## src/rtl/oled_pkg.sv

```systemverilog
// Shared types and constants for the OLED frame buffer scanner.
// Holds the FSM state enum, panel command bytes and default geometry.
package oled_pkg;

    typedef enum logic [2:0] {
        S_IDLE,
        S_CMD_PAGE,
        S_CMD_COL_LO,
        S_CMD_COL_HI,
        S_FETCH,
        S_WAIT,
        S_SEND,
        S_FRAME_END
    } state_t;

    localparam logic [7:0] CMD_SET_PAGE = 8'hB0;
    localparam logic [7:0] CMD_COL_LO   = 8'h00;
    localparam logic [7:0] CMD_COL_HI   = 8'h10;

    localparam int OLED_PAGES = 8;
    localparam int OLED_COLS  = 128;

endpackage

```

## src/rtl/oled_fb_scanner.sv

```systemverilog
// Scans the frame buffer RAM out to the SPI OLED byte transmitter:
// per page, three addressing command bytes then COLS data bytes.
//
// Ports:
//   clk, rst          clock, synchronous active-high reset
//   start             one-cycle pulse, begins a frame when idle
//   continuous        sampled at frame end, 1 = rescan immediately
//   busy              high from accepted start until the frame ends
//   frame_done        one-cycle pulse after the last data byte
//   ram_read_addr     RAM read address (this block owns the port)
//   ram_read_data     registered RAM data, valid 1 cycle after addr
//   tx_valid/tx_ready byte handshake to the transmitter
//   tx_data, tx_dc    byte and D/C flag (0 = command, 1 = data)
module oled_fb_scanner
    import oled_pkg::*;
#(
    parameter int PAGES      = OLED_PAGES,
    parameter int COLS       = OLED_COLS,
    parameter int COL_OFFSET = 0,
    parameter int ADDR_W     = 10
) (
    input  logic              clk,
    input  logic              rst,
    input  logic              start,
    input  logic              continuous,
    output logic              busy,
    output logic              frame_done,
    output logic [ADDR_W-1:0] ram_read_addr,
    input  logic [7:0]        ram_read_data,
    output logic              tx_valid,
    input  logic              tx_ready,
    output logic [7:0]        tx_data,
    output logic              tx_dc
);

    localparam logic [7:0]        COL_OFF8  = 8'(COL_OFFSET);
    localparam logic [7:0]        PAGE_LAST = 8'(PAGES - 1);
    localparam logic [ADDR_W-1:0] COL_LAST  = ADDR_W'(COLS - 1);
    localparam logic [ADDR_W-1:0] COLS_A    = ADDR_W'(COLS);

    state_t            state;
    logic [7:0]        page;
    logic [ADDR_W-1:0] col;
    logic [ADDR_W-1:0] page_base;
    logic              xfer;

    assign page_base = ADDR_W'(page) * COLS_A;
    assign xfer      = tx_valid && tx_ready;

    // The read address is loaded on the edge that enters FETCH, so
    // the RAM registers it at FETCH->WAIT and the byte is stable
    // during WAIT, where it is captured on the WAIT->SEND edge.
    always_ff @(posedge clk) begin
        if (rst) begin
            state         <= S_IDLE;
            page          <= '0;
            col           <= '0;
            busy          <= 1'b0;
            frame_done    <= 1'b0;
            ram_read_addr <= '0;
            tx_valid      <= 1'b0;
            tx_data       <= 8'h00;
            tx_dc         <= 1'b0;
        end else begin
            frame_done <= 1'b0;
            unique case (state)
                S_IDLE: begin
                    if (start) begin
                        state    <= S_CMD_PAGE;
                        busy     <= 1'b1;
                        page     <= '0;
                        col      <= '0;
                        tx_valid <= 1'b1;
                        tx_dc    <= 1'b0;
                        tx_data  <= CMD_SET_PAGE;
                    end
                end
                S_CMD_PAGE: begin
                    if (xfer) begin
                        state   <= S_CMD_COL_LO;
                        tx_data <= CMD_COL_LO | {4'h0, COL_OFF8[3:0]};
                    end
                end
                S_CMD_COL_LO: begin
                    if (xfer) begin
                        state   <= S_CMD_COL_HI;
                        tx_data <= CMD_COL_HI | {4'h0, COL_OFF8[7:4]};
                    end
                end
                S_CMD_COL_HI: begin
                    if (xfer) begin
                        state         <= S_FETCH;
                        col           <= '0;
                        tx_valid      <= 1'b0;
                        ram_read_addr <= page_base;
                    end
                end
                S_FETCH: begin
                    state <= S_WAIT;
                end
                S_WAIT: begin
                    // Only load point of the presented data byte.
                    state    <= S_SEND;
                    tx_data  <= ram_read_data;
                    tx_dc    <= 1'b1;
                    tx_valid <= 1'b1;
                end
                S_SEND: begin
                    if (xfer) begin
                        if (col != COL_LAST) begin
                            state         <= S_FETCH;
                            col           <= col + ADDR_W'(1);
                            ram_read_addr <= page_base + col + ADDR_W'(1);
                            tx_valid      <= 1'b0;
                        end else if (page != PAGE_LAST) begin
                            // tx_valid stays high into the next command.
                            state   <= S_CMD_PAGE;
                            page    <= page + 8'd1;
                            tx_dc   <= 1'b0;
                            tx_data <= CMD_SET_PAGE | (page + 8'd1);
                        end else begin
                            state      <= S_FRAME_END;
                            tx_valid   <= 1'b0;
                            frame_done <= 1'b1;
                        end
                    end
                end
                S_FRAME_END: begin
                    if (continuous) begin
                        state    <= S_CMD_PAGE;
                        page     <= '0;
                        tx_valid <= 1'b1;
                        tx_dc    <= 1'b0;
                        tx_data  <= CMD_SET_PAGE;
                    end else begin
                        state <= S_IDLE;
                        busy  <= 1'b0;
                    end
                end
                default: begin
                    state <= S_IDLE;
                end
            endcase
        end
    end

endmodule

```

## config.mk

```make
export PLATFORM = asap7
export DESIGN_NAME = oled_fb_scanner
export DESIGN_NICKNAME = d
export VERILOG_FILES = /design/src/rtl/oled_pkg.sv /design/src/rtl/oled_fb_scanner.sv
export SDC_FILE = /design/constraint.sdc
export NUM_CORES = 1
export LEC_CHECK = 0
export BUFFER_PORTS_ARGS = -buffer_cell BUFx2_ASAP7_75t_R
export CAP_MARGIN = 20
export CORE_UTILIZATION = 49
export CORNER = WC
export DETAILED_ROUTE_END_ITERATION = 8
export HOLD_SLACK_MARGIN = 2.0
export MAX_ROUTING_LAYER = M5
export PLACE_DENSITY = 0.7
export SETUP_SLACK_MARGIN = 40.0
export SLEW_MARGIN = 20
export SYNTH_ARGS = -nofsm -noshare
export SYNTH_HDL_FRONTEND = slang
export SYNTH_SLANG_ARGS = --single-unit
```

## constraint.sdc

```tcl
# times in ps, capacitances in fF
create_clock -name clk -period 1030 [get_ports clk]
set_input_delay 103 -clock clk [delete_from_list [all_inputs] [get_ports clk]]
set_output_delay 103 -clock clk [all_outputs]
set_load 1 [all_outputs]
```

# Word-level counts from Yosys, hierarchy flattened
# Cells that the tools add are included.
[word_totals]
mem_bits_ro = 0
reg_bits = 43
input_bits = 13
mem_count = 0
ramBits = 0
elab_cells = 101
latchBits = 0
output_inout_bits = 22
[op_classes]
shift = 0
mul = 0
mux = 48
addsub = 4
n_reduce_logical = 18
bitwise = 2
magnitude_cmp = 0
n_eq_ne = 20
div_mod_pow = 0
[op_table]
columns = ["op", "n"]
rows = [
  ["$mux 8", 12],
  ["$mux 10", 7],
  ["$pmux 8 s6", 1],
  ["$pmux 10 s3", 1],
  ["$pmux 3 s8", 1],
  ["$pmux 8 s3", 1],
  ["$mux 3", 7],
  ["$add 10x1->10 const B", 2],
  ["$ne 2x2->1 const B", 10],
  ["$pmux 10 s2", 1],
  ["$reduce_and 6->1", 3],
  ["$mux 1", 14],
  ["$eq 3x3->1 const B", 4],
  ["$add 10x10->10", 1],
  ["$ne 10x7->1 const B", 1],
  ["$reduce_and 5->1", 2],
  ["$add 8x1->8 const B", 1],
  ["$ne 8x3->1 const B", 1],
  ["$reduce_and 8->1", 1],
  ["$eq 3x2->1 const B", 2],
  ["$reduce_bool 3->1", 2],
  ["$reduce_bool 6->1", 1],
  ["$pmux 1 s5", 1],
  ["$reduce_bool 5->1", 1],
  ["other kinds (12)", 14],
]

# Logic depth before layout (Yosys ltp)
# Gate-level depths: netlist of the first run.
[depth]
ltp_word = 5
depth_mapped = 9
mapped_depth_nobuf = 5

# Least setup slack after synthesis of the first run
# OpenSTA, ideal clock, no wires.
[synth_path]
path_kind = "reg-to-reg"
from = "reg col[1]"
to = "reg ram_read_addr[0]"
path_buffers = 3
setup_ps = 27.6
t_required_ps = 1002.4
path_slack_ps = 562.0
stages_incl_launch_ff = 9
synth_period_minus_slack_ps = 468.0
t_arrival_ps = 440.4
path_cell_list = "DFFHQNx1 > OR5x1 > BUFx3 > NOR3x1 > AO21x2 > BUFx6f > AO21x1 > OA211x2 > BUFx2"
[synth_via]
elab_chain_len = 3
[synth_rtl]
columns = ["item", "line_no", "source"]
rows = [
  ["start, declared", "oled_fb_scanner.sv:43", "logic [ADDR_W-1:0] col;"],
  ["start signal, assigned", "oled_fb_scanner.sv:112", "col <= col + ADDR_W'(1);"],
  ["$ne 10x7->1", "oled_fb_scanner.sv:110", "if (col != COL_LAST) begin"],
  ["$ne 2x2->1 (no line)", "n/a", ""],
  ["$reduce_and 4->1 (no line)", "n/a", ""],
  ["end signal, assigned", "oled_fb_scanner.sv:95", "ram_read_addr <= page_base;"],
  ["end signal, assigned", "oled_fb_scanner.sv:113", "ram_read_addr <= page_base + col + ADDR_W'(1);"],
  ["end, declared", "oled_fb_scanner.sv:28", "output logic [ADDR_W-1:0] ram_read_addr,"],
]
# No other way between the ends.
# A chain may end at the register's enable or synchronous reset.

# Worst setup path after layout of the first run
[layout_path]
from = "reg state[2]"
to = "reg tx_data[2]"
[layout_via]
elab_chain_len = 3
word_cells_on_any_way = 16
classes_between = "12 x eq/ne; 1 x mux; 3 x reduce/logical"
[layout_rtl]
columns = ["item", "line_no", "source"]
rows = [
  ["start, declared", "oled_fb_scanner.sv:41", "state_t state;"],
  ["start signal, assigned", "oled_fb_scanner.sv:55", "state <= S_IDLE;"],
  ["start signal, assigned", "oled_fb_scanner.sv:69", "state <= S_CMD_PAGE;"],
  ["start signal, assigned", "oled_fb_scanner.sv:80", "state <= S_CMD_COL_LO;"],
  ["$eq 3x3->1 (tied with other cells)", "oled_fb_scanner.sv:66", "unique case (state)"],
  ["$reduce_bool 6->1 (no line) or $ne 2x2->1 (tied branches)", "n/a", ""],
  ["$reduce_and 8->1 (no line)", "n/a", ""],
  ["end signal, assigned", "oled_fb_scanner.sv:81", "tx_data <= CMD_COL_LO | {4'h0, COL_OFF8[3:0]};"],
  ["end signal, assigned", "oled_fb_scanner.sv:87", "tx_data <= CMD_COL_HI | {4'h0, COL_OFF8[7:4]};"],
  ["end signal, assigned", "oled_fb_scanner.sv:104", "tx_data <= ram_read_data;"],
  ["end, declared", "oled_fb_scanner.sv:32", "output logic [7:0] tx_data,"],
]
# Parallel ways exist; a longest one is shown, timed or not.

==> results.txt, run 1 <==
# hold bufs at CTS - 0
Seq cells post-synth - 43
dpl hpwl - 623 um
IO Port Bufs - 34
worst r2r src - state[2]
final hold vios - 0
Critical Path Start Type - flop
Final setup violation count - 0
vias per cell - 7.63
Routed Wire Length - 884 um
global-route wire length before repair - 1430 um
Pwr Density - 3190 nW/um2
Setup Skew - 11.3 ps
core footprint - 90.8 um2
syn_nets - 392
post-cts resize count - 0
commonest non-fill, non-tap cell in the layout - DFFHQNx1
max-cap violation count - 0
WP data arrival - 658 ps
Mapped Avg Cell Area - 0.120 um2
maximum buffer depth of the clock tree - 2
commonest cells after routing, fill and taps aside - DFFHQNx1 (43), INVx1 (42), BUFx2 (41), OA211x2 (26)
Adder-Cell Fraction of Synth Area - 0.575%
Pins Over Slew Limit - 0
Layout area overhead - 1.89%
count of cell types in the netlist - 42
num rows - 35
Tcrit/Tclk final - 57.6%
Placer Congestion - 0.612
Inst Count DP - 432
diodes inserted - 0
number of fill cells - 480
fin cells - 440
die width - 11.7 um
Setup crit start - state[2]
Die Y - 11.7 um
Ports - 35
Hold WS - 66.1 ps
setup_tns - 0 ps
complex-gate fraction of the synthesized area - 26.5%
Most used DFF post-synth - DFFHQNx1
CP delay by family, top - simple AND/OR/NAND/NOR gates
simple-gate share of the synthesized area - 27.6%
M4 wire len - 81 um
Worst Path Max Fanout - 27
Placement Cell Area - 45.8 um2
H-Tree Depth - 2
CTS tree - built
DRT Pass-1 Iters - 4
CP peak stage delay - 164 ps
peak supply drop - 1070 uV
Worst-Skew Late Latency - 86 ps
Root Driver - BUFx2
Final Total Pwr - 0.148 mW
Synth Instances - 379
Worst setup EP type - flop
critical path class - reg2reg
Max Fclk - 1690 MHz
total track usage - 10.4%
Iter 0 DRT Violations - 158
Tmin final - 593 ps
wire length per cell - 2.01 um
share of layout cells above drive strength 1 - 37.8%
Synth area leader - DFFHQNx1
CTS Buf Count - 5
antenna viol nets, final - 0
HP Class - in2reg
DR WL M3 - 402 um
top-area cell type share of the netlist area - 27.5%
worst path cell trace - NOR2x1, AND2x2, AND2x4, NOR3x1, OA211x2
M2 Wirelength - 374 um
status - completed
leak pwr - 581 nW
Final Instance Area - 46.5 um2
Worst Path Buf+Inv - 0
flop2flop setup slack - 437 ps
clk sink count - 43
Yosys warnings - 1
Required @ worst endpoint - 1095 ps
Synth area leaders - DFFHQNx1 (27%), BUFx2 (6.7%), OA211x2 (6.6%)
largest net degree at the start of global routing - 36
Die Footprint - 136 um2
grt ovf - 0
post-CTS setup repair buffer count - 0
RSZ-0062 raised after global routing - no
vias - 3357
relative slew slack - 37.1%
nets - 382
worst slew pin tran - 201 ps
Hold Path Origin - rst
XOR/XNOR Fraction of Synth Area - 3.51%
DRC - 0
number of global-route vias before repair - 2923
ys async rst share - 0%
Starting Density - 50.2%
Slowest cell on crit path - DFFHQNx1
post-synthesis sequential area ratio - 27.5%
Syn Std Cell Area - 45.6 um2
largest family of logic cells by synthesized area - simple AND/OR/NAND/NOR gates
Reg clk slew, reported paths - 70 ps
## Yosys cell counts (all sizes together), types with 4 or more instances
cell	number
NAND2	17
AND3	18
AND5	6
AO21	14
OR4	18
AO31	4
INV	44
OR3	18
BUF	53
AOI21	5
OR5	5
OA21	14
XOR2	5
OR2	11
OAI21	11
OA211	26
AND4	12
AO32	6
XNOR2	5
NOR2	6
AND2	16
DFFHQN	43
## final cells by class
cell class	instances	area (um2)	share of cell area, %
Sequential cell	43	12.5	27.0
Inverter	44	1.97	4.23
Tap cell	70	2.04	4.39
Timing Repair Buffer	36	2.62	5.64
Multi-Input combinational cell	239	26.6	57.2
Clock inverter	2	0.175	0.376
Clock buffer	6	0.569	1.22
## flip-flops by register name (all words and copies together) (netlist names)
name and cells:
state 3, col 10, frame_done 1, page 8, busy 1, ram_read_addr 10
tx_valid 1, tx_dc 1, tx_data 8
## kinds of logic (layout without fill, tap and decap cells)
group,Yosys count,after routing
AND/OR/NAND/NOR,131,131
buffers and inverters,97,88
AO/OA/AOI/OAI,96,96
flip-flops,43,43
XOR/XNOR,10,10
adder cells (fa/ha/maj),2,2
## where the power goes
group,total (mW),leakage [nW],switching [mW],internal [mW]
clock network,0.0218,11.8,0.0138,0.00804
logic,0.0665,456,0.0317,0.0343
registers,0.0599,113,0.00855,0.0512
## worst paths after layout
path         cells after the start          endpoint
max                              5        tx_data[2]
min                              2            col[5]
max reg2reg                      5        tx_data[2]
min reg2reg                      3  ram_read_addr[3]
## per-stage QoR
stage | utilization (%) | setup WS, ps
floorplan | - | 562
global placement | 50.4 | 466
detailed placement | 50.4 | 457
CTS | 51.2 | 446
global route | 51.2 | 416
finish | 51.2 | 437
## layer usage
metal / vias up / global-route usage [%] / part of all wire (%)
M1: 1319 / - / -
M2: 1791 / 20.3 / 42
M3: 214 / 14.4 / 45
M4: 33 / 2.19 / 9.2
M5: 0 / 2.42 / 2.8
M6: 0 / - / 0
M7: - / - / 0
No activity file was read; power rests on OpenSTA's default activity.
==> inputs of run 2 (changes only) <==
clock period = 580 ps   (was 1030 ps; I/O delays follow)
==> results.txt, run 2 (synthesis gave the netlist of run 1 again) <==
M2 Use GR - 20.2% (was 20.3%)
final hold vios - 0 (unchanged)
core footprint - 90.8 um2 (unchanged)
commonest cells after routing, fill and taps aside - BUFx2 (52), DFFHQNx1 (43), INVx1 (42), OA211x2 (26) (was DFFHQNx1 (43), INVx1 (42), BUFx2 (41), OA211x2 (26))
total track usage - 10.4% (about the same)
maximum buffer depth of the clock tree - 2 (unchanged)
Pins Over Slew Limit - 0 (unchanged)
Tmin final - 523 ps (was 593 ps)
Reg clk slew, reported paths - 61 ps (was 70 ps)
Max Fclk - 1910 MHz (was 1690 MHz)
Starting Density - 50.2% (unchanged)
grt M3 use - 15.3% (was 14.4%)
CTS Buf Count - 5 (unchanged)
Internal Power - 0.181 mW (was 0.0935 mW)
number of global-route vias before repair - 3128 (was 2923)
DRT Pass-1 Iters - 3 (was 4)
num rows - 35 (unchanged)
Setup Skew - 12.3 ps (was 11.3 ps)
leak pwr - 606 nW (was 581 nW)
peak supply drop - 1730 uV (was 1070 uV)
CP delay by family, top - flip-flops (was simple AND/OR/NAND/NOR gates)
DRC - 0 (unchanged)
DR WL M3 - 424 um (was 402 um)
Sequential Power Share - 37.4% (was 40.4%)
worst slew pin tran - 171 ps (was 201 ps)
dpl hpwl - 640 um (was 623 um)
largest net degree at the start of global routing - 28 (was 36)
global-route wire length before repair - 1450 um (was 1430 um)
Worst Path Buf+Inv - 2 (was 0)
diodes inserted - 0 (unchanged)
nets - 393 (was 382)
M4 Track Usage GR - 1.63% (was 2.19%)
Iter 0 DRT Violations - 89 (was 158)
Pwr Density - 5810 nW/um2 (was 3190 nW/um2)
Routed Wire Length - 899 um (was 884 um)
M4 wire len - 72 um (was 81 um)
Hold WS - 41.5 ps (was 66.1 ps)
combinational share of power - 44.3% (was 44.9%)
Storage cell area - 12.5 um2 (unchanged)
Net Sw Frac - 34.5% (was 36.5%)
clk sink count - 43 (unchanged)
Worst setup EP type - flop (unchanged)
max-cap violation count - 0 (unchanged)
critical path's most frequent cell - BUFx2
Final setup violation count - 0 (unchanged)
CP peak stage delay - 139 ps (was 164 ps)
Worst Path Max Fanout - 18 (was 27)
HP Class - in2reg (unchanged)
CTS tree - built (unchanged)
Tcrit/Tclk final - 90.2% (was 57.6%)
Largest regs - col (10), ram_read_addr (10) (unchanged)
clock network fraction of total power - 18.3% (was 14.7%)
Slowest cell on crit path - DFFHQNx1 (unchanged)
RSZ-0062 raised after global routing - no (unchanged)
worst path cell trace - BUFx2, AND3x1, AO32x1, BUFx2, NOR3x1, OA211x2 (was NOR2x1, AND2x2, AND2x4, NOR3x1, OA211x2)
grt ovf - 0 (unchanged)
IO Port Bufs - 34 (unchanged)
post-cts resize count - 0 (unchanged)
Worst-Skew Late Latency - 85 ps (was 86 ps)
critical path class - reg2reg (unchanged)
relative slew slack - 46.6% (was 37.1%)
WP data arrival - 603 ps (was 658 ps)
Ports - 35 (unchanged)
vias - 3417 (was 3357)
M2 Wirelength - 379 um (was 374 um)
setup_tns - 0 ps (unchanged)
number of fill cells - 518 (was 480)
final core utilization - 52.5% (was 51.2%)
Final Total Pwr - 0.277 mW (was 0.148 mW)
Required @ worst endpoint - 660 ps (was 1095 ps)
antenna viol nets, final - 0 (unchanged)
Layout area overhead - 4.47% (was 1.89%)
Root Driver - BUFx2 (unchanged)
Die Footprint - 136 um2 (unchanged)
wire length per cell - 1.99 um (was 2.01 um)
Die Y - 11.7 um (unchanged)
GR peak layer - M2 (unchanged)
die width - 11.7 um (unchanged)
post-CTS setup repair buffer count - 0 (unchanged)
share of layout cells above drive strength 1 - 39.6% (was 37.8%)
H-Tree Depth - 2 (unchanged)
status - completed (unchanged)
commonest non-fill, non-tap cell in the layout - BUFx2 (was DFFHQNx1)
Critical Path Start Type - flop (unchanged)
vias per cell - 7.58 (was 7.63)
Net Switching - 0.0957 mW (was 0.0540 mW)
Placer Congestion - 0.579 (was 0.612)
multi-input logic area - 26.6 um2 (unchanged)
# hold bufs at CTS - 0 (unchanged)
## run 2: changes by cell type in the layout (fill, tap and decap cells not counted), sizes merged
cell / change
BUF: +13
INV: -2
## run 2: cell type report
class                      instances  share of cell area [%]
timing repair buffer              47                    7.28
tap                               70                    4.28
inverter                          44                    4.13
clock buffer                       8                    2.26
sequential                        43                    26.3
multi-input combinational        239                    55.7
## run 2: power groups by stage
| stage | sequential, mW | clock [mW] | combinational [mW] |
|---|---|---|---|
| after floorplan | 0.0993 | 0 | 0.127 |
| after global placement | 0.106 | 0 | 0.121 |
| after detailed placement | 0.107 | 0 | 0.122 |
| after CTS | 0.104 | 0.0511 | 0.122 |
| after global routing | 0.105 | 0.0531 | 0.128 |
| final | 0.104 | 0.0508 | 0.123 |
## run 2: stage by stage
step | setup WS [ps] | area [um2] | cells
6_report | 56.7 | 47.7 | 451
5_1_grt | 43.8 | 47.7 | 451
4_1_cts | 65.8 | 47.7 | 451
3_5_place_dp | 77.5 | 46.6 | 443
3_3_place_gp | 87.7 | 46.6 | 443
2_1_floorplan | 112 | 45.6 | 379
## run 2: routing by layer
layer	up-vias	share of wire, %
M4	28	8.0
M5	0	2.6
M1	1341	-
M6	0	0
M3	185	47
M7	-	0
M2	1863	42
## run 2: path summary, 6_finish.rpt
| check | startpoint | endpoint | slack [ps] | depth (start not counted) |
|---|---|---|---|---|
| worst max-delay path | state[0] | tx_data[5] | 57 | 6 |
| worst min-delay path | tx_ready | state[2] | 41 | 4 |
| worst max register to register | state[0] | tx_data[5] | 57 | 6 |
| worst min register to register | ram_read_addr[3] | ram_read_addr[3] | 101 | 3 |
## run 2: worst reg2reg max path, stage delays in order (launching register included)
cell and delay, ps:
DFFHQNx1 139, BUFx2 73, AND3x1 58, AO32x1 44, BUFx2 66, NOR3x1 74
OA211x2 68
